===== config.mk =====
export PLATFORM = asap7
export DESIGN_NAME = fifo_sync_ctl
export DESIGN_NICKNAME = d
export VERILOG_FILES = /design/src/rtl/fifo_sync_ctl.sv
export SDC_FILE = /design/constraint.sdc
export NUM_CORES = 1
export LEC_CHECK = 0
export BUFFER_PORTS_ARGS = -buffer_cell BUFx2_ASAP7_75t_R
export CAP_MARGIN = 5
export CORE_AREA = 1 1 9.9 11.9
export CORNER = BC
export DETAILED_ROUTE_END_ITERATION = 10
export DIE_AREA = 0 0 10.9 12.9
export GPL_TIMING_DRIVEN = 0
export PLACE_DENSITY_LB_ADDON = 0.2
export SYNTH_ARGS = -nofsm -noshare
export SYNTH_HDL_FRONTEND = slang
export SYNTH_SLANG_ARGS = --single-unit

===== constraint.sdc =====
# times in ps, capacitances in fF
create_clock -name clk -period 680 [get_ports clk]
set_input_delay 136 -clock clk [delete_from_list [all_inputs] [get_ports clk]]
set_output_delay 136 -clock clk [all_outputs]
set_load 5 [all_outputs]

===== src/rtl/fifo_sync_ctl.sv =====
// Single-clock elastic buffer for any DEPTH >= 2, with occupancy count, programmable level flags and sticky errors.
// Latency: a push into an empty FIFO shows on data_out after one edge (show-ahead); flags decode registered count.
// Backpressure: push is refused while full unless a pop is accepted the same cycle; pop is refused while empty.
module fifo_sync_ctl #(
    parameter int WIDTH    = 8,
    parameter int DEPTH    = 8,
    parameter int AF_LEVEL = DEPTH - 1,
    parameter int AE_LEVEL = 1,
    parameter int PTRWID   = $clog2(DEPTH),
    parameter int CNTWID   = $clog2(DEPTH + 1)
) (
    input  logic              clk,
    input  logic              rst,
    input  logic              flush,
    input  logic              push,
    input  logic              pop,
    input  logic [WIDTH-1:0]  data_in,
    output logic [WIDTH-1:0]  data_out,
    output logic              full,
    output logic              empty,
    output logic              almost_full,
    output logic              almost_empty,
    output logic [CNTWID-1:0] count,
    output logic [CNTWID-1:0] high_water,
    output logic              overflow,
    output logic              underflow,
    input  logic              clr_err
);

    generate
        if (DEPTH < 2 || AF_LEVEL < 1 || AF_LEVEL > DEPTH ||
            AE_LEVEL < 0 || AE_LEVEL > DEPTH - 1) begin : g_bad_params
            $error("fifo_sync_ctl: illegal DEPTH/AF_LEVEL/AE_LEVEL combination");
        end
    endgenerate

    localparam logic [CNTWID-1:0] DEPTH_C  = CNTWID'(DEPTH);
    localparam logic [CNTWID-1:0] AF_C     = CNTWID'(AF_LEVEL);
    localparam logic [CNTWID-1:0] AE_C     = CNTWID'(AE_LEVEL);
    localparam logic [PTRWID-1:0] PTR_LAST = PTRWID'(DEPTH - 1);

    logic [WIDTH-1:0]  mem [DEPTH];
    logic [PTRWID-1:0] wr_ptr;
    logic [PTRWID-1:0] rd_ptr;
    logic [CNTWID-1:0] count_q;
    logic [CNTWID-1:0] count_nxt;
    logic [CNTWID-1:0] hw_q;
    logic              ovf_q;
    logic              unf_q;

    logic pop_ok;
    logic push_ok;
    logic push_acc;
    logic pop_acc;
    logic ovf_set;
    logic unf_set;

    // Explicit wrap so non-power-of-two depths never touch entries >= DEPTH.
    function automatic logic [PTRWID-1:0] ptr_inc(input logic [PTRWID-1:0] p);
        return (p == PTR_LAST) ? '0 : p + PTRWID'(1);
    endfunction

    assign full         = (count_q == DEPTH_C);
    assign empty        = (count_q == '0);
    assign almost_full  = (count_q >= AF_C);
    assign almost_empty = (count_q <= AE_C);
    assign count        = count_q;
    assign high_water   = hw_q;
    assign overflow     = ovf_q;
    assign underflow    = unf_q;
    assign data_out     = mem[rd_ptr];

    assign pop_ok  = pop & ~empty;
    assign push_ok = push & (~full | pop_ok);

    // Flush swallows this cycle's requests entirely, including their error side effects.
    assign push_acc = push_ok & ~flush;
    assign pop_acc  = pop_ok & ~flush;
    assign ovf_set  = push & full & ~pop_ok & ~flush;
    assign unf_set  = pop & empty & ~flush;

    always_comb begin
        count_nxt = count_q;
        if (flush) begin
            count_nxt = '0;
        end else begin
            case ({push_acc, pop_acc})
                2'b10:   count_nxt = count_q + CNTWID'(1);
                2'b01:   count_nxt = count_q - CNTWID'(1);
                default: count_nxt = count_q;
            endcase
        end
    end

    always_ff @(posedge clk or negedge rst) begin
        if (!rst) begin
            wr_ptr  <= '0;
            rd_ptr  <= '0;
            count_q <= '0;
        end else begin
            count_q <= count_nxt;
            if (flush) begin
                wr_ptr <= '0;
                rd_ptr <= '0;
            end else begin
                if (push_acc) wr_ptr <= ptr_inc(wr_ptr);
                if (pop_acc)  rd_ptr <= ptr_inc(rd_ptr);
            end
        end
    end

    // A set condition coinciding with clr_err leaves the flag set.
    always_ff @(posedge clk or negedge rst) begin
        if (!rst) begin
            ovf_q <= 1'b0;
            unf_q <= 1'b0;
            hw_q  <= '0;
        end else begin
            ovf_q <= ovf_set | (ovf_q & ~clr_err);
            unf_q <= unf_set | (unf_q & ~clr_err);
            if (clr_err) begin
                hw_q <= count_q;
            end else if (count_nxt > hw_q) begin
                hw_q <= count_nxt;
            end
        end
    end

    always_ff @(posedge clk) begin
        if (push_acc) begin
            mem[wr_ptr] <= data_in;
        end
    end

endmodule

==> results.md <==
| Parameter | Value | Unit |
|:---|:---|:---|
| Final antenna-violating net count | 0 | - |
| CTS H-tree lvls | 3 | - |
| Peak supply drop | 2.54 | mV |
| Area growth, synth to finish | 12.9 | % |
| Detailed-routing iteration count for the pre-antenna-repair pass | 4 | - |
| Area of the placeable core | 95.6 | um^2 |
| Critical path buffers and inverters | 3 | - |
| Outcome | finished clean | - |
| Min-Delay Startpoint | mem[7][0]$_DFFE_PP_ | - |
| Worst setup path class | reg2out | - |
| Cell area after technology mapping | 60.3 | um^2 |
| Largest net degree at the start of global routing | 17 | - |
| Number of CTS-inserted buffers | 9 | - |
| Class of the tightest hold or removal check | reg2reg | - |
| Setup_tns | 0 | ps |
| Global-route congestion overflow total | 0 | - |
| Total global-route track usage | 0.104 | - |
| Number of antenna repair diodes | 0 | - |
| Iteration-0 DRC Markers | 123 | - |
| Final-report hold violation count | 0 | - |
| Drt wl/cell | 1.88 | um |
| Kind of start point of the critical path | flip-flop | - |
| Number of standard cells in the final layout excluding fillers | 612 | - |
| Die span in y | 12.9 | um |
| Worst flop-to-flop path startpoint | count[2]$_DFF_PN0_ | - |
| Cell at the root of the clock tree | BUFx4 | - |
| Via density per instance | 6.84 | - |
| Horizontal extent of the die | 10.9 | um |
| Flip-flop cell with the highest count after synthesis | DFFHQNx1 | - |
| Total Nets Final | 541 | - |
| Number of clock sinks seen by CTS | 80 | - |
| Crit end category | output port | - |
| Vias in the first global route | 3,863 | - |
| RSZ-0062 raised after global routing | no | - |
| Via total after detailed routing | 4,189 | - |
| First-pass GRT wire length | 1850 | um |
| Detail Placement HPWL | 836 | um |
| Timing-limited maximum frequency | 2560 | MHz |
| Total of hold buffers inserted after clock tree synthesis | 0 | - |
| Final worst-path cycle share | 0.574 | - |
| Power consumption | 0.522 | mW |
| Fraction of final layout cells sized beyond drive strength 1 | 0.357 | - |
| Total power per unit cell area | 7680 | mW/mm^2 |
| Final slew viol count | 0 | - |
| Routability Congestion | 0.569 | - |
| Setup Buffers After CTS | 0 | - |
| Cell breakdown of the critical path | INVx1 > BUFx2 > OA211x2 > AO21x1 > OA21x2 > BUFx2 | - |
| Data required time at the worst endpoint | 544 | ps |
| Maximum clock path buffer count | 2 | - |
| Total DRC errors in the routed layout | 0 | - |
| I/O Buffers | 34 | - |
| Async set-or-reset flop fraction in the synthesized netlist | 0.200 | - |
| Count of yosys warnings during synthesis | 1 | - |
| Slew Limit Headroom | 0.751 | - |
| Die area | 141 | um^2 |
| Lkg Pwr | 43.2 | nW |
| Most frequent cell on the critical path | BUFx2 | - |
| Clock transition at the register clock pins on the worst setup and hold paths after CTS | 18 | ps |
| Wirelength, routed | 1150 | um |
| Maxcap violations | 0 | - |
| Synthesized area per cell | 0.129 | um^2 |
| Family with the most delay on the worst path | buffers and inverters | - |
| Arrival @ worst endpoint | 254 | ps |
| Number of resized instances in the post-cts repair step | 0 | - |
| TritonCTS clock tree | done | - |
| Maximum fanout along the worst path | 10 | - |
| IO Pins | 36 | - |
| CP max-delay cell | DFFASRHQNx1 | - |
| Starting utilization of the core area | 0.630 | - |
| Cell count after placement | 596 | - |
| Largest stage delay on the critical path | 61 | ps |
| Period minus WS final | 390 | ps |
| Flip-flop and latch count after synthesis | 80 | - |
| Yosys cell types | 39 | - |
| Clock skew after layout | 2.34 | ps |
| Transition at the pin with the smallest max-transition slack | 79.8 | ps |
| Sequential area share after synthesis | 0.410 | - |
| Clock Latency Late Sink | 47 | ps |
| Synthesized instance count | 467 | - |
| CP startpoint | rd_ptr[1]$_DFFE_PN0P_ | - |
| Final setup vio count | 0 | - |
| Number of placement rows | 40 | - |
## metrics by stage
step	utilization	instance area [um^2]	setup slack (ps)	hold slack (ps)
2_1_floorplan	-	60.9	366	43.7
3_3_place_gp	0.687	65.7	343	44.6
3_5_place_dp	0.687	65.7	343	44.7
4_1_cts	0.711	68.0	290	45.3
5_1_grt	0.711	68.0	279	47.0
6_report	0.711	68.0	290	45.2
## layout make-up
cell class              count  area [um^2]
plain buffers              34         3.11
clock buffers              14         2.14
clock inverters             2        0.146
fillers                   510         27.6
inverters                  46         2.04
multi-input cells         306         30.3
flip-flops and latches     80         24.7
well taps                  80         2.33
tie cells                  16        0.700
repair buffers             34         2.48
## logic make-up (layout without fill, tap and decap cells)
group / Yosys count / after routing / synth area share
and+or+nand+nor: 162 / 162 / 0.244
xor gates and xnor gates: 4 / 4 / 0.0109
DFF: 80 / 80 / 0.410
other: 1 / 16 / 0.000726
buffers and inverters: 80 / 130 / 0.0854
AOI/OAI and AO/OA: 140 / 140 / 0.248
## per-layer routing
layer / wire length [um] / GRT usage / vias up / part of all wire
M7: 0 / 0 / - / 0
M3: 571 / 0.210 / 236 / 0.50
M5: 45 / 0.0391 / 0 / 0.039
M1: - / - / 1664 / -
M4: 109 / 0.0262 / 35 / 0.095
M2: 426 / 0.230 / 2254 / 0.37
M6: 0 / 0 / 0 / 0
## final timing paths
path	to	slack, ps	depth (start not counted)
min in group asynchronous	count[1]$_DFF_PN0_	92	1
hold reg to reg	mem[7][0]$_DFFE_PP_	45	2
setup reg to reg	mem[3][7]$_DFFE_PP_	429	8
hold / removal	mem[7][0]$_DFFE_PP_	45	2
setup / recovery	data_out[5]	290	6
max in group asynchronous	rd_ptr[1]$_DFFE_PN0P_	574	1
## Yosys cell counts, types with 2 or more instances
master        n  area share
AND2x2        9       0.013
AND3x1        8       0.012
AND3x4        2      0.0068
AND4x1        3      0.0051
AND4x2        2      0.0039
AO21x1       44       0.064
AO32x1        2      0.0039
AOI21x1       2      0.0039
AOI22x1       4      0.0097
BUFx2        19       0.023
BUFx3         8       0.012
BUFx6f        7       0.017
DFFASRHQNx1  16        0.10
DFFHQNx1     64        0.31
INVx1        44       0.032
INVx2         2      0.0019
NAND2x1      63       0.091
NOR2x1       37       0.054
OA211x2      26       0.050
OA21x2       44       0.075
OAI21x1      10       0.019
OR2x2        12       0.017
OR3x1        17       0.025
OR3x2         2      0.0034
OR4x1         5      0.0085
XOR2x2        2      0.0053
## cell usage in the layout, fill, tap and decap left out, types with 3 or more instances in the layout
cell         instances
AND2x2               9
AND3x1               8
AND4x1               3
AO21x1              44
AOI22x1              4
BUFx2               53
BUFx3                8
BUFx4                9
BUFx4f               3
BUFx6f               7
DFFASRHQNx1         16
DFFHQNx1            64
INVx1               44
NAND2x1             63
NOR2x1              37
OA211x2             26
OA21x2              44
OAI21x1             10
OR2x2               12
OR3x1               17
OR4x1                5
TIEHIx1             16
## tightest hold or removal path, cell delays in order (launching register included)
cell and delay [ps]:
DFFHQNx1 40, NAND2x1 7, OA21x2 12
## power by group
part           switching (mW)  internal, mW
Sequential             0.0188         0.202
Combinational          0.0758        0.0787
Clock                  0.0643        0.0826
## flip-flops by register name, indices dropped and copies added, names as in the netlist
| name | cells |
|---|---|
| count | 4 |
| high_water | 4 |
| mem | 64 |
| overflow | 1 |
| rd_ptr | 3 |
| underflow | 1 |
| wr_ptr | 3 |
Power figures use the tool's default switching activity.
